===== config.mk =====
export PLATFORM = asap7
export DESIGN_NAME = scan_sequencer
export DESIGN_NICKNAME = d
export VERILOG_FILES = /design/src/rtl/scan_seq_pkg.sv /design/src/rtl/scan_sequencer_next_chan_finder.sv /design/src/rtl/scan_sequencer.sv
export SDC_FILE = /design/constraint.sdc
export NUM_CORES = 1
export LEC_CHECK = 0
export ABC_AREA = 1
export ABC_CLOCK_PERIOD_IN_PS = 540
export BUFFER_PORTS_ARGS = -buffer_cell BUFx3_ASAP7_75t_R
export CAP_MARGIN = 30
export CORE_UTILIZATION = 50
export CORNER = TC
export DETAILED_ROUTE_END_ITERATION = 16
export PLACE_DENSITY = 0.81
export SLEW_MARGIN = 20
export SYNTH_ARGS = -nofsm -noshare
export SYNTH_HDL_FRONTEND = slang
export SYNTH_SLANG_ARGS = --single-unit
export TNS_END_PERCENT = 30

===== constraint.sdc =====
# times in ps, capacitances in fF
create_clock -name clk -period 540 [get_ports clk]
set_input_delay 81 -clock clk [delete_from_list [all_inputs] [get_ports clk]]
set_output_delay 81 -clock clk [all_outputs]
set_load 0.5 [all_outputs]

===== src/rtl/scan_seq_pkg.sv =====
`default_nettype none
// ============================================================================
//  Module      : scan_seq_pkg
//  Description : Shared state type, channel constants and the lowest-enabled
//                channel helper for the scan sequencer.
//  Revision    : 1.0  initial release
// ============================================================================
package scan_seq_pkg;

   localparam int N_CH  = 8;
   localparam int SEL_W = 3;

   typedef enum logic [1:0] {
      IDLE  = 2'd0,
      DWELL = 2'd1,
      GAP   = 2'd2
   } state_t;

   // Lowest set bit of the mask; returns 0 for an empty mask.
   function automatic logic [SEL_W-1:0] first_set(input logic [N_CH-1:0] mask);
      logic [SEL_W-1:0] idx;
      idx = '0;
      for (int i = N_CH - 1; i >= 0; i--) begin
         if (mask[i]) idx = SEL_W'(i);
      end
      return idx;
   endfunction

endpackage
`default_nettype wire


===== src/rtl/scan_sequencer_next_chan_finder.sv =====
`default_nettype none
// ============================================================================
//  Module      : next_chan_finder
//  Description : Combinational wrapping priority search. Finds the next
//                enabled channel above cur (modulo N_CH) and flags when the
//                search wrapped, which marks the end of a pass.
//  Revision    : 1.0  initial release
// ============================================================================
module next_chan_finder #(
   parameter int N_CH  = 8,
   parameter int SEL_W = 3
) (
   input  logic [N_CH-1:0]  mask,
   input  logic [SEL_W-1:0] cur,
   output logic [SEL_W-1:0] nxt,
   output logic             wrapped
);

   logic [SEL_W-1:0] w_idx;
   logic             w_found;

   // Scan cur+1, cur+2, ... cur+N_CH (the last being cur itself); the select
   // width equals log2(N_CH), so the addition wraps naturally.
   always_comb begin
      nxt     = cur;
      w_idx   = cur;
      w_found = 1'b0;
      for (int i = 1; i <= N_CH; i++) begin
         w_idx = cur + SEL_W'(i);
         if (!w_found && mask[w_idx]) begin
            nxt     = w_idx;
            w_found = 1'b1;
         end
      end
      wrapped = (nxt <= cur);
   end

endmodule
`default_nettype wire


===== src/rtl/scan_sequencer.sv =====
`default_nettype none
// ============================================================================
//  Module      : scan_sequencer
//  Description : Steps a decoder select through the enabled channels of a
//                latched mask, holding each for max(dwell,1) cycles, in
//                single-pass or continuous mode with an end-of-pass pulse.
//                Define SCAN_SEQ_GAP_EN to insert a one-cycle break-before-make
//                gap (sel_en low, sel already on the next channel) between
//                consecutive channels.
//  Revision    : 1.0  initial release
// ============================================================================
module scan_sequencer #(
   parameter int N_CH    = 8,
   parameter int SEL_W   = 3,
   parameter int DWELL_W = 8
) (
   input  logic               clk,
   input  logic               rst,
   input  logic               start,
   input  logic               stop,
   input  logic               cont,
   input  logic [N_CH-1:0]    chan_mask,
   input  logic [DWELL_W-1:0] dwell,
   output logic [SEL_W-1:0]   sel,
   output logic               sel_en,
   output logic               busy,
   output logic               pass_done
);

   import scan_seq_pkg::*;

   state_t             r_state;
   state_t             w_state_nxt;
   logic [N_CH-1:0]    r_mask;
   logic [DWELL_W-1:0] r_dwell;
   logic               r_cont;
   logic [DWELL_W-1:0] r_cnt;
   logic [SEL_W-1:0]   r_sel;

   logic [SEL_W-1:0]   w_sel_nxt;
   logic [DWELL_W-1:0] w_cnt_nxt;
   logic               w_load;
   logic [DWELL_W-1:0] w_dwell_eff;
   logic [SEL_W-1:0]   w_nxt;
   logic               w_wrapped;

   assign w_dwell_eff = (dwell == '0) ? DWELL_W'(1) : dwell;
   assign sel         = r_sel;

   next_chan_finder #(
      .N_CH  (N_CH),
      .SEL_W (SEL_W)
   ) u_finder (
      .mask    (r_mask),
      .cur     (r_sel),
      .nxt     (w_nxt),
      .wrapped (w_wrapped)
   );

   // State register.
   always_ff @(posedge clk or posedge rst) begin
      if (rst) r_state <= IDLE;
      else     r_state <= w_state_nxt;
   end

   // Next-state, channel advance and output decode.
   always_comb begin
      w_state_nxt = r_state;
      w_sel_nxt   = r_sel;
      w_cnt_nxt   = r_cnt;
      w_load      = 1'b0;
      sel_en      = 1'b0;
      busy        = 1'b0;
      pass_done   = 1'b0;
      case (r_state)
         IDLE: begin
            if (start && !stop && (chan_mask != '0)) begin
               w_state_nxt = DWELL;
               w_sel_nxt   = first_set(chan_mask);
               w_cnt_nxt   = w_dwell_eff;
               w_load      = 1'b1;
            end
         end
         DWELL: begin
            sel_en = 1'b1;
            busy   = 1'b1;
            if (stop) begin
               // Abort wins over an expiring count; no end-of-pass pulse.
               w_state_nxt = IDLE;
               w_sel_nxt   = '0;
            end else if (r_cnt == DWELL_W'(1)) begin
               pass_done = w_wrapped;
               if (w_wrapped && !r_cont) begin
                  w_state_nxt = IDLE;
                  w_sel_nxt   = '0;
               end else begin
`ifdef SCAN_SEQ_GAP_EN
                  w_state_nxt = GAP;
                  w_sel_nxt   = w_nxt;
`else
                  w_sel_nxt   = w_nxt;
                  w_cnt_nxt   = r_dwell;
`endif
               end
            end else begin
               w_cnt_nxt = r_cnt - DWELL_W'(1);
            end
         end
         GAP: begin
            busy = 1'b1;
            if (stop) begin
               w_state_nxt = IDLE;
               w_sel_nxt   = '0;
            end else begin
               w_state_nxt = DWELL;
               w_cnt_nxt   = r_dwell;
            end
         end
         default: begin
            w_state_nxt = IDLE;
            w_sel_nxt   = '0;
         end
      endcase
   end

   // Datapath: select, dwell counter and the configuration latched at start.
   always_ff @(posedge clk or posedge rst) begin
      if (rst) begin
         r_sel   <= '0;
         r_cnt   <= '0;
         r_mask  <= '0;
         r_dwell <= '0;
         r_cont  <= 1'b0;
      end else begin
         r_sel <= w_sel_nxt;
         r_cnt <= w_cnt_nxt;
         if (w_load) begin
            r_mask  <= chan_mask;
            r_dwell <= w_dwell_eff;
            r_cont  <= cont;
         end
      end
   end

endmodule
`default_nettype wire


===== asap7_excerpts/config.mk =====
# Some lines of asap7/config.mk
# A value set with ?= is a default, which the design's own settings replace.
export DONT_USE_CELLS          = *x1p*_ASAP7* *xp*_ASAP7*
export DONT_USE_CELLS          += SDF* ICG*
export PLACE_DENSITY ?= 0.60
export MIN_ROUTING_LAYER       ?= M2
export MIN_CLK_ROUTING_LAYER   ?= M4
export MAX_ROUTING_LAYER       ?= M7

===== asap7_excerpts/tech.lef =====
# Some lines of asap7/lef/asap7_tech_1x_201209.lef
LAYER M2
  TYPE ROUTING ;
  DIRECTION HORIZONTAL ;
  WIDTH 0.018 ;
  PITCH 0.045 0.036 ;
END M2
LAYER M3
  TYPE ROUTING ;
  DIRECTION VERTICAL ;
  PITCH 0.036 ;
  WIDTH 0.018 ;
END M3
LAYER M4
  TYPE ROUTING ;
  DIRECTION HORIZONTAL ;
  PITCH 0.048 ;
  WIDTH 0.024 ;
END M4
LAYER M5
  TYPE ROUTING ;
  DIRECTION VERTICAL ;
  PITCH 0.048 ;
  WIDTH 0.024 ;
END M5
LAYER M6
  TYPE ROUTING ;
  DIRECTION HORIZONTAL ;
  PITCH 0.064 ;
  WIDTH 0.032 ;
END M6
LAYER M7
  TYPE ROUTING ;
  DIRECTION VERTICAL ;
  PITCH 0.064 ;
  WIDTH 0.032 ;
  TYPE ROUTING ;
  DIRECTION VERTICAL ;
END M7
# Some lines of asap7/lef/asap7sc7p5t_28_R_1x_220121a.lef
SITE asap7sc7p5t
  CLASS CORE ;
  SIZE 0.054 BY 0.270 ;
END asap7sc7p5t

===== asap7_excerpts/setRC.tcl =====
# Some lines of asap7/setRC.tcl
# Resistance in kohm and capacitance in fF, per um of wire. Final timing uses extracted values instead.
set_layer_rc -layer M2 -resistance 4.62311E-02 -capacitance 1.84542E-01
set_layer_rc -layer M3 -resistance 3.63251E-02 -capacitance 1.53955E-01
set_layer_rc -layer M4 -resistance 2.03083E-02 -capacitance 1.89434E-01
set_layer_rc -layer M5 -resistance 1.93005E-02 -capacitance 1.71593E-01
set_layer_rc -layer M6 -resistance 1.18619E-02 -capacitance 1.76146E-01
set_layer_rc -layer M7 -resistance 1.25311E-02 -capacitance 1.47030E-01
set_wire_rc -signal -resistance 3.23151E-02 -capacitance 1.73323E-01
set_wire_rc -clock -resistance 5.13971E-02 -capacitance 1.44549E-01

===== asap7_excerpts/cells.lib =====
/* An excerpt, not the whole library; the values are those that the flow read. It holds, for a
   selection of cell families, the type with the most instances after synthesis (run 1). It also
   covers part of the worst setup path after synthesis (run 1). Delay tables are given for some arcs
   of that path, cut to the rows and columns near its slews and loads. The other tables are samples,
   cut to their first index points. Units and nominal conditions, the same in each file, are given
   once. Everything else is left out. */
/* asap7/lib/NLDM/asap7sc7p5t_AO_RVT_TT_nldm_211120.lib.gz */
library (asap7sc7p5t_AO_RVT_TT_nldm_211120) {
  delay_model : table_lookup;
  capacitive_load_unit (1,ff);
  leakage_power_unit : "1pW";
  time_unit : "1ps";
  voltage_unit : "1V";
  input_threshold_pct_fall : 50;
  input_threshold_pct_rise : 50;
  nom_temperature : 25;
  nom_voltage : 0.7;
  output_threshold_pct_fall : 50;
  output_threshold_pct_rise : 50;
  slew_lower_threshold_pct_fall : 10;
  slew_lower_threshold_pct_rise : 10;
  slew_upper_threshold_pct_fall : 90;
  slew_upper_threshold_pct_rise : 90;
  operating_conditions (PVT_0P7V_25C) {
    process : 1;
    temperature : 25;
    voltage : 0.7;
  }
  cell (AO21x1_ASAP7_75t_R) {
    area : 0.08748;
    leakage_power () {
      value : 121.333;
    }
    pin (Y) {
      direction : output;
      function : "(A1 * A2) + (B)";
    }
    pin (A1) {
      direction : input;
      capacitance : 0.556025;
    }
    pin (A2) {
      direction : input;
      capacitance : 0.57002;
    }
    pin (B) {
      direction : input;
      capacitance : 0.570737;
    }
  }
}
/* asap7/lib/NLDM/asap7sc7p5t_INVBUF_RVT_TT_nldm_220122.lib.gz */
library (asap7sc7p5t_INVBUF_RVT_TT_nldm_211120) {
  lu_table_template (delay_template_7x7_x1) {
    variable_1 : input_net_transition;
    variable_2 : total_output_net_capacitance;
  }
  cell (BUFx2_ASAP7_75t_R) {
    area : 0.0729;
    pin (Y) {
      direction : output;
      function : "A";
      timing () {
        related_pin : "A";
        timing_sense : positive_unate;
        timing_type : combinational;
        cell_rise (delay_template_7x7_x1) {
          index_1 ("10, 20, 40, 80");
          index_2 ("5.76, 11.52");
          values ( \
            "28.3809, 39.8884", \
            "31.5351, 43.0399", \
            "37.1229, 48.6769", \
            "44.615, 56.2311" \
          );
        }
      }
    }
    pin (A) {
      direction : input;
      capacitance : 0.534279;
    }
  }
  cell (INVx1_ASAP7_75t_R) {
    area : 0.04374;
    leakage_power () {
      value : 51.1588;
    }
    pin (Y) {
      direction : output;
      function : "!A";
    }
    pin (A) {
      direction : input;
      capacitance : 0.619928;
    }
  }
}
/* asap7/lib/NLDM/asap7sc7p5t_OA_RVT_TT_nldm_211120.lib.gz */
library (asap7sc7p5t_OA_RVT_TT_nldm_211120) {
  lu_table_template (delay_template_7x7_x1) {
    variable_1 : input_net_transition;
    variable_2 : total_output_net_capacitance;
  }
  cell (OAI21x1_ASAP7_75t_R) {
    area : 0.11664;
    pin (Y) {
      direction : output;
      function : "(!A1 * !A2) + (!B)";
      timing () {
        related_pin : "A2";
        timing_sense : negative_unate;
        timing_type : combinational;
        cell_rise (delay_template_7x7_x1) {
          index_1 ("10, 20");
          index_2 ("0.72, 1.44, 2.88");
          values ( \
            "11.6909, 14.5349, 20.1832", \
            "14.1583, 17.2087, 22.8561" \
          );
        }
      }
    }
    pin (A1) {
      direction : input;
      capacitance : 1.1124;
    }
    pin (A2) {
      direction : input;
      capacitance : 0.952497;
    }
    pin (B) {
      direction : input;
      capacitance : 1.25069;
    }
  }
}
/* asap7/lib/NLDM/asap7sc7p5t_SEQ_RVT_TT_nldm_220123.lib */
library (asap7sc7p5t_SEQ_RVT_TT_nldm_220123) {
  lu_table_template (delay_template_7x7) {
    variable_1 : input_net_transition;
    variable_2 : total_output_net_capacitance;
  }
  cell (DFFASRHQNx1_ASAP7_75t_R) {
    area : 0.37908;
    pin (QN) {
      direction : output;
      function : "IQN";
      timing () {
        related_pin : "CLK";
        timing_sense : non_unate;
        timing_type : rising_edge;
        cell_rise (delay_template_7x7) {
          index_1 ("5, 10");
          index_2 ("1.44, 2.88");
          values ( \
            "56.4726, 65.0016", \
            "58.1956, 66.7304" \
          );
        }
      }
    }
    pin (CLK) {
      direction : input;
      capacitance : 0.462899;
    }
    pin (D) {
      direction : input;
      capacitance : 0.561679;
    }
    pin (RESETN) {
      direction : input;
      capacitance : 0.73979;
    }
    pin (SETN) {
      direction : input;
      capacitance : 1.07945;
    }
    ff (IQN,IQNN) {
      clear : "!SETN";
      clocked_on : "CLK";
      next_state : "!D";
      preset : "!RESETN";
    }
  }
}
/* asap7/lib/NLDM/asap7sc7p5t_SIMPLE_RVT_TT_nldm_211120.lib.gz */
library (asap7sc7p5t_SIMPLE_RVT_TT_nldm_211120) {
  lu_table_template (delay_template_7x7_x1) {
    variable_1 : input_net_transition;
    variable_2 : total_output_net_capacitance;
  }
  power_lut_template (power_template_7x7_x1) {
    variable_1 : input_transition_time;
    variable_2 : total_output_net_capacitance;
  }
  cell (NAND2x1_ASAP7_75t_R) {
    area : 0.08748;
    leakage_power () {
      value : 91.2355;
    }
    pin (Y) {
      direction : output;
      function : "(!A) + (!B)";
    }
    pin (A) {
      direction : input;
      capacitance : 0.990183;
    }
    pin (B) {
      direction : input;
      capacitance : 0.990331;
    }
  }
  cell (NOR2x1_ASAP7_75t_R) {
    area : 0.08748;
    leakage_power () {
      value : 82.0628;
    }
    pin (Y) {
      direction : output;
      function : "(!A * !B)";
      internal_power () {
        related_pin : "B";
        rise_power (power_template_7x7_x1) {
          index_1 ("5, 10, 20");
          index_2 ("0.72, 1.44, 2.88");
          values ( \
            "0.228081, 0.232551, 0.235763", \
            "0.22085, 0.227728, 0.229636", \
            "0.215885, 0.21955, 0.223622" \
          );
        }
      }
    }
    pin (A) {
      direction : input;
      capacitance : 1.00136;
    }
    pin (B) {
      direction : input;
      capacitance : 1.01718;
    }
  }
  cell (NOR2x2_ASAP7_75t_R) {
    area : 0.1458;
    pin (Y) {
      direction : output;
      function : "(!A * !B)";
      timing () {
        related_pin : "A";
        timing_sense : negative_unate;
        timing_type : combinational;
        cell_fall (delay_template_7x7_x1) {
          index_1 ("20, 40, 80");
          index_2 ("1.44, 2.88");
          values ( \
            "13.5865, 16.426", \
            "18.053, 21.9103", \
            "24.284, 29.2631" \
          );
        }
      }
    }
    pin (A) {
      direction : input;
      capacitance : 1.93079;
    }
    pin (B) {
      direction : input;
      capacitance : 2.05083;
    }
  }
}

Word-level counts from Yosys, hierarchy flattened
Index checks and enable logic that the tools add are counted.
Operators by class
  reduce and logical (&&, ||, !) cells: 27
  $add $sub $neg: 8
  eq/ne operators: 10
  muxes and demuxes: 65
  order comparisons: 9
Operators with widths (count)
  $mux 3: 21
  $mux 8: 6
  $lt 3x4->1 const B: 8
  $bmux 1 s3: 8
  $pmux 8 s3: 1
  $mux 1: 23
  $add 3x3->3 const B: 4
  $logic_and 1x1->1: 10
  $logic_not 1->1: 9
  $ne 3x3->1 const B: 3
  $pmux 3 s3: 1
  $eq 8x1->1 const B: 1
  $logic_not 8->1: 1
  $mux 2: 4
  $ne 2x2->1 const B: 4
  $reduce_bool 8->1: 1
  $sub 8x1->8 const B: 1
  $add 3x2->3 const B: 2
  $pmux 2 s3: 1
  $reduce_and 3->1: 2
  $reduce_and 5->1: 1
  $add 3x1->3 const B: 1
  $le 3x3->1: 1
  $reduce_bool 3->1: 1
  4 further kinds: 4
Word-level totals
  logic and storage cells: 125
  register bits after elaboration: 30
  output and inout port bits: 6
  bits of input ports: 21

Logic depth before layout (Yosys ltp)
Gate-level depths: netlist (run 1).
  depth in word-level cells: 31
  gate-level depth with buffers: 22

Hierarchy
Synthesis (run 1) repeated with hierarchy kept, for this count alone.
Second synthesis, totals
  cell total of the unflattened synthesis: 403
  area, all modules: 48.406 um2
By module, submodules not included
  scan_sequencer: instances 1, sequential area each 10.993 um2, cells each 231, area each 29.845 um2
  next_chan_finder: instances 1, sequential area each 0.000 um2, cells each 172, area each 18.560 um2

Worst setup path after synthesis (run 1)
OpenSTA, ideal clock, no wires.
  kind: register to output
  start point: register r_sel[2], in the netlist sel[2]
  end point: output pass_done
  setup slack: 59.4 ps
  data arrival time: 399.6 ps
  stages on the path, launching flop included: 16
  buffers on the path: 1
  cell sequence: DFFASRHQNx1 > BUFx2 > XNOR2x2 > OAI21x1 > AOI21x1 > NOR2x1 > AND3x1 > INVx1 > NAND3x1 > INVx1 > AOI21x1 > NOR2x2 > OAI21x1 > NAND2x1 > NAND2x1 > AND3x1
Between the ends
  word-level cells in the longest chain between the ends: 29
  elaborated cells on any way between the ends: 56
  those cells by class: add/sub (7); order compare (1); mux (34); reduce/logical (14)
RTL lines
  start, declared: line scan_sequencer.sv:38  | logic [SEL_W-1:0] r_sel;
  start signal, assigned: line scan_sequencer.sv:135  | r_sel <= w_sel_nxt;
  $add 3x1->3: line scan_sequencer_next_chan_finder.sv:29  | w_idx = cur + SEL_W'(i);
  $bmux 1 s3: line scan_sequencer_next_chan_finder.sv:30  | if (!w_found && mask[w_idx]) begin
  $mux 1 (not written as such): line scan_sequencer_next_chan_finder.sv:30
  $mux 1: line scan_sequencer_next_chan_finder.sv:30
  $logic_not 1->1: line scan_sequencer_next_chan_finder.sv:30
  $logic_and 1x1->1: line scan_sequencer_next_chan_finder.sv:30
  $mux 1: line scan_sequencer_next_chan_finder.sv:30
  $logic_not 1->1: line scan_sequencer_next_chan_finder.sv:30
  (+13 left out)
  $mux 1: line scan_sequencer_next_chan_finder.sv:30
  $logic_not 1->1: line scan_sequencer_next_chan_finder.sv:30
  $logic_and 1x1->1: line scan_sequencer_next_chan_finder.sv:30
  $mux 3: line scan_sequencer_next_chan_finder.sv:30
  $le 3x3->1 (*): line scan_sequencer_next_chan_finder.sv:35  | wrapped = (nxt <= cur);
  $mux 1 (*): line scan_sequencer.sv:91  | end else if (r_cnt == DWELL_W'(1)) begin
  $mux 1 (*): line scan_sequencer.sv:87  | if (stop) begin
  $mux 1 (*): line scan_sequencer.sv:75  | case (r_state)
  end, declared: line scan_sequencer.sv:27  | output logic pass_done
Every way passes the cells marked *; elsewhere a longest branch is shown, timed or not. The select of a mux whose other input is x is not followed.

Worst setup path in the final report (run 1)
  start point: register r_sel[1], in the netlist sel[1]
  end point: output pass_done
Same word-level chain as after synthesis.

Use of the excerpt's cells after synthesis (run 1)
Cells by type
  NOR2x1: count 64, total area 5.599 um2
  INVx1: count 54, total area 2.362 um2
  NAND2x1: count 47, total area 4.112 um2
  AO21x1: count 39, total area 3.412 um2
  OAI21x1: count 38, total area 4.432 um2
  DFFASRHQNx1: count 29, total area 10.993 um2
  BUFx2: count 9, total area 0.656 um2
  NOR2x2: count 5, total area 0.729 um2
  other types (23): count 107, total area 12.699 um2
  total: count 392, total area 44.994 um2

Worst setup path after synthesis (run 1), arc by arc
OpenSTA, ideal clock, no wires.
Start of the path
  kind: register to output
  launch clock arrival: 0.0 ps
Arc by arc
  DFFASRHQNx1: pins CLK -> QN, edge in and out rise -> rise, input transition 0.0 ps, output load 2.69 fF, cell delay 62.2 ps
  BUFx2: pins A -> Y, edge in and out rise -> rise, input transition 37.6 ps, output load 9.74 fF, cell delay 44.4 ps
  XNOR2x2: pins A -> Y, edge in and out rise -> fall, input transition 46.3 ps, output load 3.65 fF, cell delay 49.4 ps
  OAI21x1: pins A2 -> Y, edge in and out fall -> rise, input transition 19.6 ps, output load 2.31 fF, cell delay 20.5 ps
  AOI21x1: pins B -> Y, edge in and out rise -> fall, input transition 28.5 ps, output load 2.59 fF, cell delay 18.9 ps
  NOR2x1: pins B -> Y, edge in and out fall -> rise, input transition 25.6 ps, output load 1.71 fF, cell delay 18.3 ps
  AND3x1: pins A -> Y, edge in and out rise -> rise, input transition 23.1 ps, output load 2.21 fF, cell delay 34.0 ps
  INVx1: pins A -> Y, edge in and out rise -> fall, input transition 25.6 ps, output load 1.72 fF, cell delay 15.7 ps
  NAND3x1: pins C -> Y, edge in and out fall -> rise, input transition 17.5 ps, output load 1.73 fF, cell delay 23.0 ps
  INVx1: pins A -> Y, edge in and out rise -> fall, input transition 28.8 ps, output load 0.96 fF, cell delay 12.8 ps
  AOI21x1: pins A2 -> Y, edge in and out fall -> rise, input transition 13.7 ps, output load 1.86 fF, cell delay 17.1 ps
  NOR2x2: pins A -> Y, edge in and out rise -> fall, input transition 26.4 ps, output load 1.97 fF, cell delay 16.2 ps
  OAI21x1: pins A2 -> Y, edge in and out fall -> rise, input transition 16.1 ps, output load 0.99 fF, cell delay 14.3 ps
  NAND2x1: pins B -> Y, edge in and out rise -> fall, input transition 20.0 ps, output load 0.95 fF, cell delay 11.2 ps
  NAND2x1: pins A -> Y, edge in and out fall -> rise, input transition 12.7 ps, output load 1.55 fF, cell delay 16.6 ps
  AND3x1: pins A -> Y, edge in and out rise -> rise, input transition 21.0 ps, output load 0.50 fF, cell delay 25.2 ps
End of the path
  data arrival time: 399.6 ps
  required time: 459.0 ps
  setup slack: 59.4 ps

==> results of run 1 <==
area by class of cell:
type,count,area (um2),share of cell area [%]
Clock buffer,8,0.8456,1.563
Inverter,59,2.726,5.040
Multi-Input combinational cell,287,29.74,54.99
Sequential cell,29,10.99,20.32
Tap cell,68,1.983,3.666
Tie cell,29,1.268,2.345
Timing Repair Buffer,70,6.532,12.08
stage by stage:
step                cell area [um2]  instances  hold WS [ps]
floorplan                     46.22        420         69.91
global placement              50.23        513         71.98
detailed placement            50.23        513         71.49
CTS                           53.36        543         43.58
global route                  54.09        550         40.71
finish                        54.09        550         42.51
worst reg2reg max path, stage delays in order (launching register included):
cell and delay (ps):
DFFASRHQNx1_ASAP7_75t_R 70, BUFx6f_ASAP7_75t_R 27, BUFx3_ASAP7_75t_R 25, NOR2x1_ASAP7_75t_R 17
INVx1_ASAP7_75t_R 15, AOI21x1_ASAP7_75t_R 12, NOR2x1_ASAP7_75t_R 17, INVx1_ASAP7_75t_R 13
NOR2x1_ASAP7_75t_R 17, OAI21x1_ASAP7_75t_R 26, NOR3x2_ASAP7_75t_R 23, BUFx3_ASAP7_75t_R 27
NAND3x2_ASAP7_75t_R 15, BUFx3_ASAP7_75t_R 31, INVx2_ASAP7_75t_R 9, OAI21x1_ASAP7_75t_R 10
NAND2x1_ASAP7_75t_R 16, NAND2x1_ASAP7_75t_R 15, OAI21x1_ASAP7_75t_R 16, OAI21x1_ASAP7_75t_R 12
AOI21x1_ASAP7_75t_R 51, NAND2x1_ASAP7_75t_R 22, NAND2x1_ASAP7_75t_R 19
layout by cell type, fill, tap and decap left out, types with 3 or more instances in the layout:
| cell | n |
|---|---|
| AND2x2_ASAP7_75t_R | 9 |
| NOR2x1_ASAP7_75t_R | 63 |
| AO21x1_ASAP7_75t_R | 39 |
| NAND3x1_ASAP7_75t_R | 3 |
| NOR2x2_ASAP7_75t_R | 6 |
| NAND2x1_ASAP7_75t_R | 47 |
| OAI21x1_ASAP7_75t_R | 38 |
| INVx2_ASAP7_75t_R | 5 |
| OA21x2_ASAP7_75t_R | 5 |
| OA211x2_ASAP7_75t_R | 4 |
| BUFx3_ASAP7_75t_R | 63 |
| DFFASRHQNx1_ASAP7_75t_R | 29 |
| BUFx6f_ASAP7_75t_R | 7 |
| XOR2x2_ASAP7_75t_R | 9 |
| AOI21x1_ASAP7_75t_R | 29 |
| INVx1_ASAP7_75t_R | 52 |
| NAND2x2_ASAP7_75t_R | 6 |
| BUFx2_ASAP7_75t_R | 6 |
| OR3x1_ASAP7_75t_R | 3 |
| AND3x1_ASAP7_75t_R | 12 |
| TIEHIx1_ASAP7_75t_R | 29 |
layer usage:
metal,vias up,GRT usage (%)
M7,-,0
M5,0,1.772
M4,17,1.683
M6,0,0
M1,1405,-
M3,186,17.13
M2,1868,20.26
cells by family (layout without fill, tap and decap cells):
logic type | Yosys count | after routing | synth area share [%]
xor+xnor | 11 | 11 | 3.921
compound gates | 120 | 120 | 28.71
buf+inv | 75 | 137 | 9.527
other cells | 1 | 29 | 0.09721
flops | 29 | 29 | 24.43
simple gates | 156 | 156 | 33.31
worst paths after layout:
check	startpoint	endpoint	slack [ps]
setup reg to reg	sel[0]	r_cnt[6]	20
hold reg to reg	r_dwell[1]	r_dwell[1]	71
setup / recovery	sel[1]	pass_done	-23
hold / removal	rst	r_mask[3]	43
max in group asynchronous	rst	r_cnt[7]	409
min in group clk	cont	r_cont	43
timing repair:
action | 4_1_cts | 5_1_grt
setup buffers | 22 | 5
setup endpoints to repair | 1 | 3
gates resized for setup | 12 | 0
pin swaps | 15 | 4
gates cloned | 0 | 0
registers in the layout, summed over array words and instances (netlist names):
| register | flops |
|---|---|
| r_cont | 1 |
| r_mask | 8 |
| r_state | 1 |
| r_dwell | 8 |
| sel | 3 |
| r_cnt | 8 |
==> implementation parameters, run 1 <==
Parameter                              Value

Run status
  Outcome    finished, violations left
  Violations in the final reports    negative setup slack

Timing
  Worst clock skew    5.257 ps
  Crit share post-route    104.3%
  Worst slew margin    64.44%
  Setup slack after layout    -23.37 ps
  Achievable frequency    1775 MHz
  Final hold vios    0
  Post-route minimum period    563.4 ps
  Number of max-slew violations in the final report    0
  RSZ-0062 raised after global routing    true
  Worst Tran Pin Value    113.8 ps
  Sum of negative setup slack    -23.37 ps
  Final setup vio count    1

Worst setup path
  Startpoint class of the critical path    flop
  Delay of the slowest cell on the worst path    79 ps
  Slowest library cell on the worst path    DFFASRHQNx1_ASAP7_75t_R
  Highest fanout seen on the critical path    7
  Endpoint class of the critical path    output pin
  Cell family with the largest share of critical-path delay    simple AND/OR/NAND/NOR gates
  Cell repeated most along the worst path    NAND2x2_ASAP7_75t_R
  Count of cells along the worst register-to-register path    22
  Count of buffering cells on the critical path with inverters included    2
  Crit Path Category    reg -> out
  Worst path depth    15
  Data arrival, critical path    482 ps
  Required time of the worst setup path    459 ps
  List of cells traversed by the critical path    BUFx3 -> XNOR2x2 -> OAI21x1 -> AO21x1 -> NAND2x2 -> NOR3x2 -> NAND2x2 -> NAND2x2 -> AOI21x1 -> NOR2x1 -> NOR2x1 -> AOI21x1 -> NAND2x1 -> AND3x1 -> BUFx3

Synth
  Post-synthesis register bit count    29
  Synth Cell Area    44.99 um2
  Distinct cell type count of the synthesized netlist    31
  Prevailing post-synth register cell    DFFASRHQNx1_ASAP7_75t_R
  Area share of the largest cell type after synthesis    24.43%
  Share of synthesized registers carrying an async set or reset    100.0%
  Area contributors post-synth    DFFASRHQNx1_ASAP7_75t_R 24%, NOR2x1_ASAP7_75t_R 12%, OAI21x1_ASAP7_75t_R 9.9%
  Average size of a mapped cell    0.1148 um2
  Count of warnings emitted by yosys    1
  Most used standard cells in the synthesized netlist    64 x NOR2x1_ASAP7_75t_R, 54 x INVx1_ASAP7_75t_R, 47 x NAND2x1_ASAP7_75t_R
  Synthesized instance count    392
  Sequential cell area fraction in the yosys report    24.43%
  Most common cell in the netlist    NOR2x1_ASAP7_75t_R
  Leading area contributor after synthesis    DFFASRHQNx1_ASAP7_75t_R

Drt
  Topmost layer with routed signal wires    M5
  Routed wire length on M3    450 um
  Vias/cell    6.320
  Residual DRC    0
  Wirelength per Cell    1.615 um
  Number of search-and-repair iterations in the first detailed-routing pass    4
  Antenna viol nets, final    0
  Total number of vias    3,476
  Post-detailed-routing wire length    888 um
  DR WL M4    85 um
  Initial detailed-routing violation count    73
  M2 routed wirelength after detailed routing    336 um

Clock network
  Total number of clock tree sinks    29
  H-tree level count    2
  Hold Buf Count CTS    0
  Number of buffers created by CTS    5
  Root buf cell    BUFx2_ASAP7_75t_R
  Clock tree from TritonCTS    built
  Reg clk slew, reported paths    28 ps
  Clk buf depth    2
  Insertion delay to the later sink of the worst-skew pair    51 ps

Cells and area
  Number of nets in the layout    502
  Final design utilization    62.35%
  Diode insertion count for antenna repair    0
  Signed area change from the synthesized netlist to the final layout    20.22%
  Share of cells above drive strength 1    27.18%
  Layout fillers    462

Placement
  Placer's final routability congestion estimate    0.5905
  HPWL Detailed    695.8 um
  Port bufs    26
  Pre-CTS setup slack    14.09 ps

GRT
  All-Layer GR Usage    8.431%
  Final global-route overflow total    0
  Vias in the first global route    3,317
  Maximum number of pins on one net before global-route repair    30
  First-pass GRT wire length    1488 um

Floorplan
  Die H    11.49 um
  Core footprint    86.75 um2
  Count of standard-cell rows    34
  Die outline width    11.49 um
  Die Area    131.9 um2
  Starting utilization of the core area    51.87%
  Ports placed on the boundary    27

Hold path
  Worst hold path class    in -> async

Job
  Max Cap Viol    0
Power of run 1 is left out: the tool's default activity adds up to more than one toggle a clock period on the data nets, which glitch-free logic cannot reach.
==> run 2: changes to the inputs <==
--- a/config.mk
+++ b/config.mk
@@ -12,7 +12,7 @@
 export CORE_UTILIZATION = 50
 export CORNER = TC
 export DETAILED_ROUTE_END_ITERATION = 16
-export PLACE_DENSITY = 0.81
+export PLACE_DENSITY = 0.7
 export SLEW_MARGIN = 20
 export SYNTH_ARGS = -nofsm -noshare
 export SYNTH_HDL_FRONTEND = slang
==> implementation parameters, run 2 (synthesis results as in run 1) <==
Parameter                              Value

Floorplan
  Die H    11.49 um (unchanged)
  Count of standard-cell rows    34 (unchanged)
  Core footprint    86.75 um2 (unchanged)
  Die outline width    11.49 um (unchanged)
  Die Area    131.9 um2 (unchanged)
  Starting utilization of the core area    51.87% (unchanged)
  Ports placed on the boundary    27 (unchanged)

Worst setup path
  Capture point of the critical path    pass_done (unchanged)
  FF-to-FF End    r_cnt[0] (was r_cnt[6])
  R2R setup slack    34 ps (was 20 ps)
  Startpoint class of the critical path    flop (unchanged)
  Count of cells along the worst register-to-register path    19 (was 22)
  Beginning of the worst register-to-register path    sel[1] (was sel[0])
  Required time of the worst setup path    459 ps (about the same)
  Critical Path Source    sel[1] (unchanged)
  Endpoint class of the critical path    output pin (unchanged)
  Crit Path Category    reg -> out (unchanged)
  Data arrival, critical path    489 ps (was 482 ps)
  Highest fanout seen on the critical path    5 (was 7)

Cells and area
  Regs by FF count    r_cnt: 8 flops, r_dwell: 8 flops, r_mask: 8 flops (unchanged)
  Share of cells above drive strength 1    26.68% (was 27.18%)
  Diode insertion count for antenna repair    0 (unchanged)
  Most frequent standard cell in the layout excluding fill and tap cells    NOR2x1_ASAP7_75t_R
  Number of nets in the layout    497 (was 502)
  Most used cells in the layout excluding fill and tap cells    61 x NOR2x1_ASAP7_75t_R, 57 x BUFx3_ASAP7_75t_R, 54 x INVx1_ASAP7_75t_R (was 63 x NOR2x1_ASAP7_75t_R, 63 x BUFx3_ASAP7_75t_R, 52 x INVx1_ASAP7_75t_R)
  Signed area change from the synthesized netlist to the final layout    19.57% (was 20.22%)

Clock network
  H-tree level count    2 (unchanged)
  Clock tree from TritonCTS    built (unchanged)
  Total number of clock tree sinks    29 (unchanged)
  Clk buf depth    2 (unchanged)
  Root buf cell    BUFx2_ASAP7_75t_R (unchanged)
  Reg clk slew, reported paths    32 ps (was 28 ps)
  Number of buffers created by CTS    5 (unchanged)
  Insertion delay to the later sink of the worst-skew pair    52 ps (was 51 ps)
  Hold Buf Count CTS    0 (unchanged)

GRT
  Vias in the first global route    3,309 (was 3,317)
  Final global-route overflow total    0 (unchanged)
  First-pass GRT wire length    1499 um (was 1488 um)
  Maximum number of pins on one net before global-route repair    20 (was 30)
  All-Layer GR Usage    8.540% (was 8.431%)

Drt
  Antenna viol nets, final    0 (unchanged)
  DR WL M4    71 um (was 85 um)
  Post-detailed-routing wire length    909 um (was 888 um)
  Initial detailed-routing violation count    36 (was 73)
  Wirelength per Cell    1.671 um (was 1.615 um)
  Vias/cell    6.472 (was 6.320)
  Routed wire length on M3    447 um (was 450 um)
  Number of search-and-repair iterations in the first detailed-routing pass    3 (was 4)
  Residual DRC    0 (unchanged)
  Total number of vias    3,521 (was 3,476)
  M2 routed wirelength after detailed routing    375 um (was 336 um)

Timing
  Worst clock skew    4.809 ps (was 5.257 ps)
  RSZ-0062 raised after global routing    true (unchanged)
  Post-route minimum period    570.4 ps (was 563.4 ps)
  Final hold vios    0 (unchanged)
  Achievable frequency    1753 MHz (was 1775 MHz)
  Worst Tran Pin Value    117.7 ps (was 113.8 ps)
  Sum of negative setup slack    -30.39 ps (was -23.37 ps)
  Hold slack    42.70 ps (was 42.51 ps)
  Number of max-slew violations in the final report    0 (unchanged)
  Crit share post-route    105.6% (was 104.3%)
  Worst slew margin    63.21% (was 64.44%)
  Setup slack after layout    -30.39 ps (was -23.37 ps)
  Final setup vio count    1 (unchanged)

Placement
  Port bufs    26 (unchanged)
  Placer's final routability congestion estimate    0.5730 (was 0.5905)
  HPWL Detailed    722.3 um (was 695.8 um)

Hold path
  Worst hold path class    in -> reg (was in -> async)

Run status
  Outcome    finished, violations left (unchanged)
  Violations in the final reports    negative setup slack (unchanged)

Job
  Max Cap Viol    0 (unchanged)
run 2: worst max-delay path: stages, from the launching register on:
cell and delay [ps]:
DFFASRHQNx1_ASAP7_75t_R 81, BUFx3_ASAP7_75t_R 32, XNOR2x2_ASAP7_75t_R 43, OAI21x1_ASAP7_75t_R 26
AOI21x1_ASAP7_75t_R 24, OAI21x1_ASAP7_75t_R 32, NOR3x2_ASAP7_75t_R 33, NAND2x2_ASAP7_75t_R 24
NAND2x2_ASAP7_75t_R 14, AOI21x1_ASAP7_75t_R 19, NOR2x1_ASAP7_75t_R 19, NOR2x1_ASAP7_75t_R 15
AOI21x1_ASAP7_75t_R 11, NAND2x1_ASAP7_75t_R 18, AND3x1_ASAP7_75t_R 26, BUFx3_ASAP7_75t_R 17
run 2: worst min-delay path by stage:
| stage | cells after the start | end | slack (ps) | from |
|---|---|---|---|---|
| finish | 2 | r_cont | 43 | cont |
| global route | 2 | r_cont | 40 | cont |
| CTS | 2 | r_cont | 43 | cont |
| detailed placement | 2 | r_dwell[1] | 72 | r_dwell[1] |
| global placement | 2 | r_dwell[1] | 72 | r_dwell[1] |
| floorplan | 2 | r_dwell[1] | 70 | r_dwell[1] |
run 2: stage by stage:
| step | std cells | util, % | area (um2) | setup slack (ps) |
|---|---|---|---|---|
| 2_1_floorplan | 420 | - | 46.22 | 59.36 |
| 3_3_place_gp | 511 | 57.83 | 50.17 | 21.36 |
| 3_5_place_dp | 513 | 58.17 | 50.46 | 18.65 |
| 4_1_cts | 537 | 60.79 | 52.74 | -25.22 |
| 5_1_grt | 544 | 62.02 | 53.80 | -48.03 |
| 6_report | 544 | 62.02 | 53.80 | -30.39 |
run 2: cell type report:
class,count,area (um2)
Sequential cell,29,10.99
Tap cell,68,1.983
Clock buffer,6,0.5686
Tie cell,29,1.268
Timing Repair Buffer,65,6.269
Multi-Input combinational cell,287,29.93
Clock inverter,1,0.07290
Inverter,59,2.712
Fill cell,493,32.95
run 2: timing repair:
action,4_1_cts,5_1_grt
gates resized for setup,5,8
pin swaps,11,16
endpoints found under the setup margin,1,1
gates cloned,0,1
setup buffers,17,6
run 2: per-layer routing:
layer	track usage [%]	vias up	share of wire, %
M1	-	1395	-
M2	21.15	1949	41
M3	16.74	160	49
M4	1.924	17	7.8
M5	1.679	0	1.7
M6	0	0	0
M7	0	-	0
Power of run 2 is left out for the same reason.
==> run 3: changes to the inputs <==
--- a/config.mk
+++ b/config.mk
@@ -5,14 +5,13 @@
 export SDC_FILE = /design/constraint.sdc
 export NUM_CORES = 1
 export LEC_CHECK = 0
-export ABC_AREA = 1
 export ABC_CLOCK_PERIOD_IN_PS = 540
 export BUFFER_PORTS_ARGS = -buffer_cell BUFx3_ASAP7_75t_R
 export CAP_MARGIN = 30
 export CORE_UTILIZATION = 50
 export CORNER = TC
 export DETAILED_ROUTE_END_ITERATION = 16
-export PLACE_DENSITY = 0.7
+export PLACE_DENSITY = 0.71
 export SLEW_MARGIN = 20
 export SYNTH_ARGS = -nofsm -noshare
 export SYNTH_HDL_FRONTEND = slang
==> implementation parameters, run 3 <==
Parameter                              Value

Placement
  Placed cell count    414 (was 513)
  HPWL Detailed    620.3 um (was 722.3 um)
  Port bufs    26 (unchanged)
  Placer's final routability congestion estimate    0.6249 (was 0.5730)

Synth
  Area share of the largest cell type after synthesis    27.27% (was 24.43%)
  Dominant combinational cell family by area after synthesis    compound AO/OA/AOI/OAI gates (was simple AND/OR/NAND/NOR gates)
  Leading area contributor after synthesis    DFFASRHQNx1_ASAP7_75t_R (unchanged)
  Synthesized instance count    308 (was 392)
  Average size of a mapped cell    0.1309 um2 (was 0.1148 um2)
  Sequential cell area fraction in the yosys report    27.27% (was 24.43%)
  Area fraction in and, or, nand and nor cells after synthesis    27.81% (was 33.31%)
  Compound-Gate Fraction of Synth Area    32.30% (was 28.71%)
  Prevailing post-synth register cell    DFFASRHQNx1_ASAP7_75t_R (unchanged)
  Xor and xnor fraction of the mapped netlist area    4.774% (was 3.921%)
  Area share of fa/ha/maj cells after synthesis    0% (unchanged)
  Count of warnings emitted by yosys    1 (unchanged)
  Most common cell in the netlist    NAND2x1_ASAP7_75t_R (was NOR2x1_ASAP7_75t_R)
  Most used standard cells in the synthesized netlist    36 x NAND2x1_ASAP7_75t_R, 29 x DFFASRHQNx1_ASAP7_75t_R, 25 x OA21x2_ASAP7_75t_R (was 64 x NOR2x1_ASAP7_75t_R, 54 x INVx1_ASAP7_75t_R, 47 x NAND2x1_ASAP7_75t_R)
  Area contributors post-synth    DFFASRHQNx1_ASAP7_75t_R 27%, NAND2x1_ASAP7_75t_R 7.8%, OA21x2_ASAP7_75t_R 6.3% (was DFFASRHQNx1_ASAP7_75t_R 24%, NOR2x1_ASAP7_75t_R 12%, OAI21x1_ASAP7_75t_R 9.9%)
  Share of synthesized registers carrying an async set or reset    100.0% (unchanged)
  Distinct cell type count of the synthesized netlist    42 (was 31)
  Synth Cell Area    40.31 um2 (was 44.99 um2)
  Post-synthesis register bit count    29 (unchanged)

Cells and area
  Regs by FF count    r_cnt: 8 flops, r_dwell: 8 flops, r_mask: 8 flops (unchanged)
  Number of nets in the layout    399 (was 497)
  Diode insertion count for antenna repair    0 (unchanged)
  Most frequent standard cell in the layout excluding fill and tap cells    BUFx3_ASAP7_75t_R (was NOR2x1_ASAP7_75t_R)
  Signed area change from the synthesized netlist to the final layout    18.05% (was 19.57%)
  Most used cells in the layout excluding fill and tap cells    44 x BUFx3_ASAP7_75t_R, 36 x NAND2x1_ASAP7_75t_R, 29 x DFFASRHQNx1_ASAP7_75t_R, 29 x TIEHIx1_ASAP7_75t_R, 25 x OA21x2_ASAP7_75t_R (was 61 x NOR2x1_ASAP7_75t_R, 57 x BUFx3_ASAP7_75t_R, 54 x INVx1_ASAP7_75t_R)
  Layout Cells excl Fill    443 (was 544)
  Share of cells above drive strength 1    41.16% (was 26.68%)

Clock network
  Hold Buf Count CTS    0 (unchanged)
  Insertion delay to the later sink of the worst-skew pair    51 ps (was 52 ps)
  Reg clk slew, reported paths    31 ps (was 32 ps)
  H-tree level count    2 (unchanged)
  Clock tree from TritonCTS    built (unchanged)
  Root buf cell    BUFx2_ASAP7_75t_R (unchanged)
  Total number of clock tree sinks    29 (unchanged)
  Number of buffers created by CTS    5 (unchanged)
  Clk buf depth    2 (unchanged)

Timing
  Worst Tran Pin Value    118.0 ps (was 117.7 ps)
  Worst slew margin    63.12% (was 63.21%)
  Post-route minimum period    555.9 ps (was 570.4 ps)
  Number of max-slew violations in the final report    0 (unchanged)
  Setup slack after layout    -15.91 ps (was -30.39 ps)
  Final setup vio count    1 (unchanged)
  Final hold vios    0 (unchanged)
  Worst clock skew    5.941 ps (was 4.809 ps)
  Crit share post-route    102.9% (was 105.6%)
  Achievable frequency    1799 MHz (was 1753 MHz)
  RSZ-0062 raised after global routing    true (unchanged)

Power
  Switching power summed over all nets    163.3 uW
  Total power of the final layout    387.9 uW
  LEAKAGE    35.75 nW
  Worst VDD drop    0.001651 V
  Sw Ratio    42.10%
  Relative contribution of combinational cells to total power    64.3%
  Clk network pwr share    10.4%
  Sequential cell fraction of total power    25.3%
  Internal power    224.6 uW
  Total power per unit cell area    8152 nW/um2

Job
  Max Cap Viol    0 (unchanged)

Drt
  Total number of vias    3,271 (was 3,521)
  Number of search-and-repair iterations in the first detailed-routing pass    4 (was 3)
  Initial detailed-routing violation count    78 (was 36)
  Wirelength per Cell    1.935 um (was 1.671 um)
  DR WL M4    99 um (was 71 um)
  Routed wire length on M3    407 um (was 447 um)
  Antenna viol nets, final    0 (unchanged)
  Post-detailed-routing wire length    857 um (was 909 um)
  Residual DRC    0 (unchanged)
  Vias/cell    7.384 (was 6.472)
  M2 routed wirelength after detailed routing    332 um (was 375 um)

Floorplan
  Starting utilization of the core area    52.37% (was 51.87%)
  Die outline width    10.98 um (was 11.49 um)
  Die H    10.98 um (was 11.49 um)
  Ports placed on the boundary    27 (unchanged)
  Core footprint    76.98 um2 (was 86.75 um2)
  Count of standard-cell rows    32 (was 34)
  Die Area    120.5 um2 (was 131.9 um2)

GRT
  Maximum number of pins on one net before global-route repair    30 (was 20)
  Vias in the first global route    2,789 (was 3,309)
  First-pass GRT wire length    1373 um (was 1499 um)
  All-Layer GR Usage    8.661% (was 8.540%)
  Final global-route overflow total    0 (unchanged)

Worst setup path
  Endpoint class of the critical path    output pin (unchanged)
  Required time of the worst setup path    459 ps (about the same)
  Critical Path Source    sel[0] (was sel[1])
  Startpoint class of the critical path    flop (unchanged)
  FF-to-FF End    r_cnt[5] (was r_cnt[0])
  Highest fanout seen on the critical path    16 (was 5)
  Beginning of the worst register-to-register path    sel[0] (was sel[1])
  Crit Path Category    reg -> out (unchanged)
  Capture point of the critical path    pass_done (unchanged)
  Data arrival, critical path    475 ps (was 489 ps)
  R2R setup slack    55 ps (was 34 ps)
  Count of cells along the worst register-to-register path    13 (was 19)

Hold path
  Worst hold path class    in -> async (was in -> reg)

Run status
  Outcome    finished, violations left (unchanged)
  Violations in the final reports    negative setup slack (unchanged)
## run 3: changes by cell type in the layout (fill, tap and decap cells not counted), moves of 8 or more
cell                 previous run  this run
OR3x1_ASAP7_75t_R               3        20
OR2x2_ASAP7_75t_R               0         9
AO21x1_ASAP7_75t_R             38        11
OA211x2_ASAP7_75t_R             4        21
OAI21x1_ASAP7_75t_R            38        10
AND3x1_ASAP7_75t_R             12         4
NAND2x1_ASAP7_75t_R            46        36
AOI21x1_ASAP7_75t_R            29         8
INVx1_ASAP7_75t_R              54        23
NOR2x1_ASAP7_75t_R             61        10
OA21x2_ASAP7_75t_R              5        25
BUFx3_ASAP7_75t_R              57        44
## run 3: worst max-delay path, cell delays in order, from the launching register on
cell and delay [ps]:
DFFASRHQNx1_ASAP7_75t_R 63, BUFx6f_ASAP7_75t_R 28, INVx6_ASAP7_75t_R 20, OA211x2_ASAP7_75t_R 46
OR3x2_ASAP7_75t_R 43, AOI22x1_ASAP7_75t_R 27, BUFx3_ASAP7_75t_R 27, AND4x2_ASAP7_75t_R 42
NAND2x1_ASAP7_75t_R 13, AO32x1_ASAP7_75t_R 32, AOI22x1_ASAP7_75t_R 20, AND3x1_ASAP7_75t_R 31
BUFx3_ASAP7_75t_R 20
## run 3: area by class of cell
cell class | instances | area [um2]
fillers | 429 | 29.39
multi-input cells | 235 | 26.46
flip-flops and latches | 29 | 10.99
repair buffers | 52 | 5.016
well taps | 64 | 1.866
inverters | 26 | 1.298
tie cells | 29 | 1.268
clock buffers | 7 | 0.6124
clock inverters | 1 | 0.07290
## run 3: worst min path at each step
stage / to / slack (ps)
5_1_grt: r_dwell[5] / 32
3_3_place_gp: r_dwell[0] / 61
4_1_cts: r_dwell[2] / 49
2_1_floorplan: r_dwell[0] / 55
6_report: r_dwell[0] / 34
3_5_place_dp: r_dwell[0] / 64
## run 3: timing repair
item                       CTS  global route
pin swaps                   14             4
cloned                       2             0
resized for setup           11             1
setup buffers               13             4
setup endpoints to repair    1             1
## run 3: cells by family after synthesis
logic type      after synthesis
other cells                   1
flops                        29
simple gates                119
xor+xnor                     12
buf+inv                      43
compound gates              104
## run 3: metrics by stage
step | hold WS (ps) | area, um2 | utilization [%] | setup TNS [ps] | worst slack, ps
global placement | 61.46 | 44.37 | 57.63 | 0 | 30.97
CTS | 48.80 | 46.93 | 60.97 | -14.51 | -14.51
finish | 34.28 | 47.59 | 61.82 | -15.91 | -15.91
floorplan | 55.01 | 41.54 | - | 0 | 68.05
global route | 31.73 | 47.59 | 61.82 | -29.01 | -29.01
detailed placement | 63.72 | 44.37 | 57.63 | 0 | 26.44
## run 3: power groups by stage
stage | Combinational, mW | Sequential, mW | Clock (mW)
5_1_grt | 0.259 | 0.0995 | 0.0425
3_3_place_gp | 0.215 | 0.0996 | 0
4_1_cts | 0.238 | 0.0982 | 0.0406
2_1_floorplan | 0.200 | 0.0923 | 0
3_5_place_dp | 0.215 | 0.0998 | 0
6_report | 0.250 | 0.0982 | 0.0402
## run 3: layer usage
| metal | global-route usage (%) | share of wire (%) |
|---|---|---|
| M2 | 22.20 | 39 |
| M3 | 16.29 | 47 |
| M4 | 2.114 | 12 |
| M5 | 1.612 | 2.0 |
| M6 | 0 | 0 |
| M7 | 0 | 0 |
No activity file was read; power rests on OpenSTA's default activity.
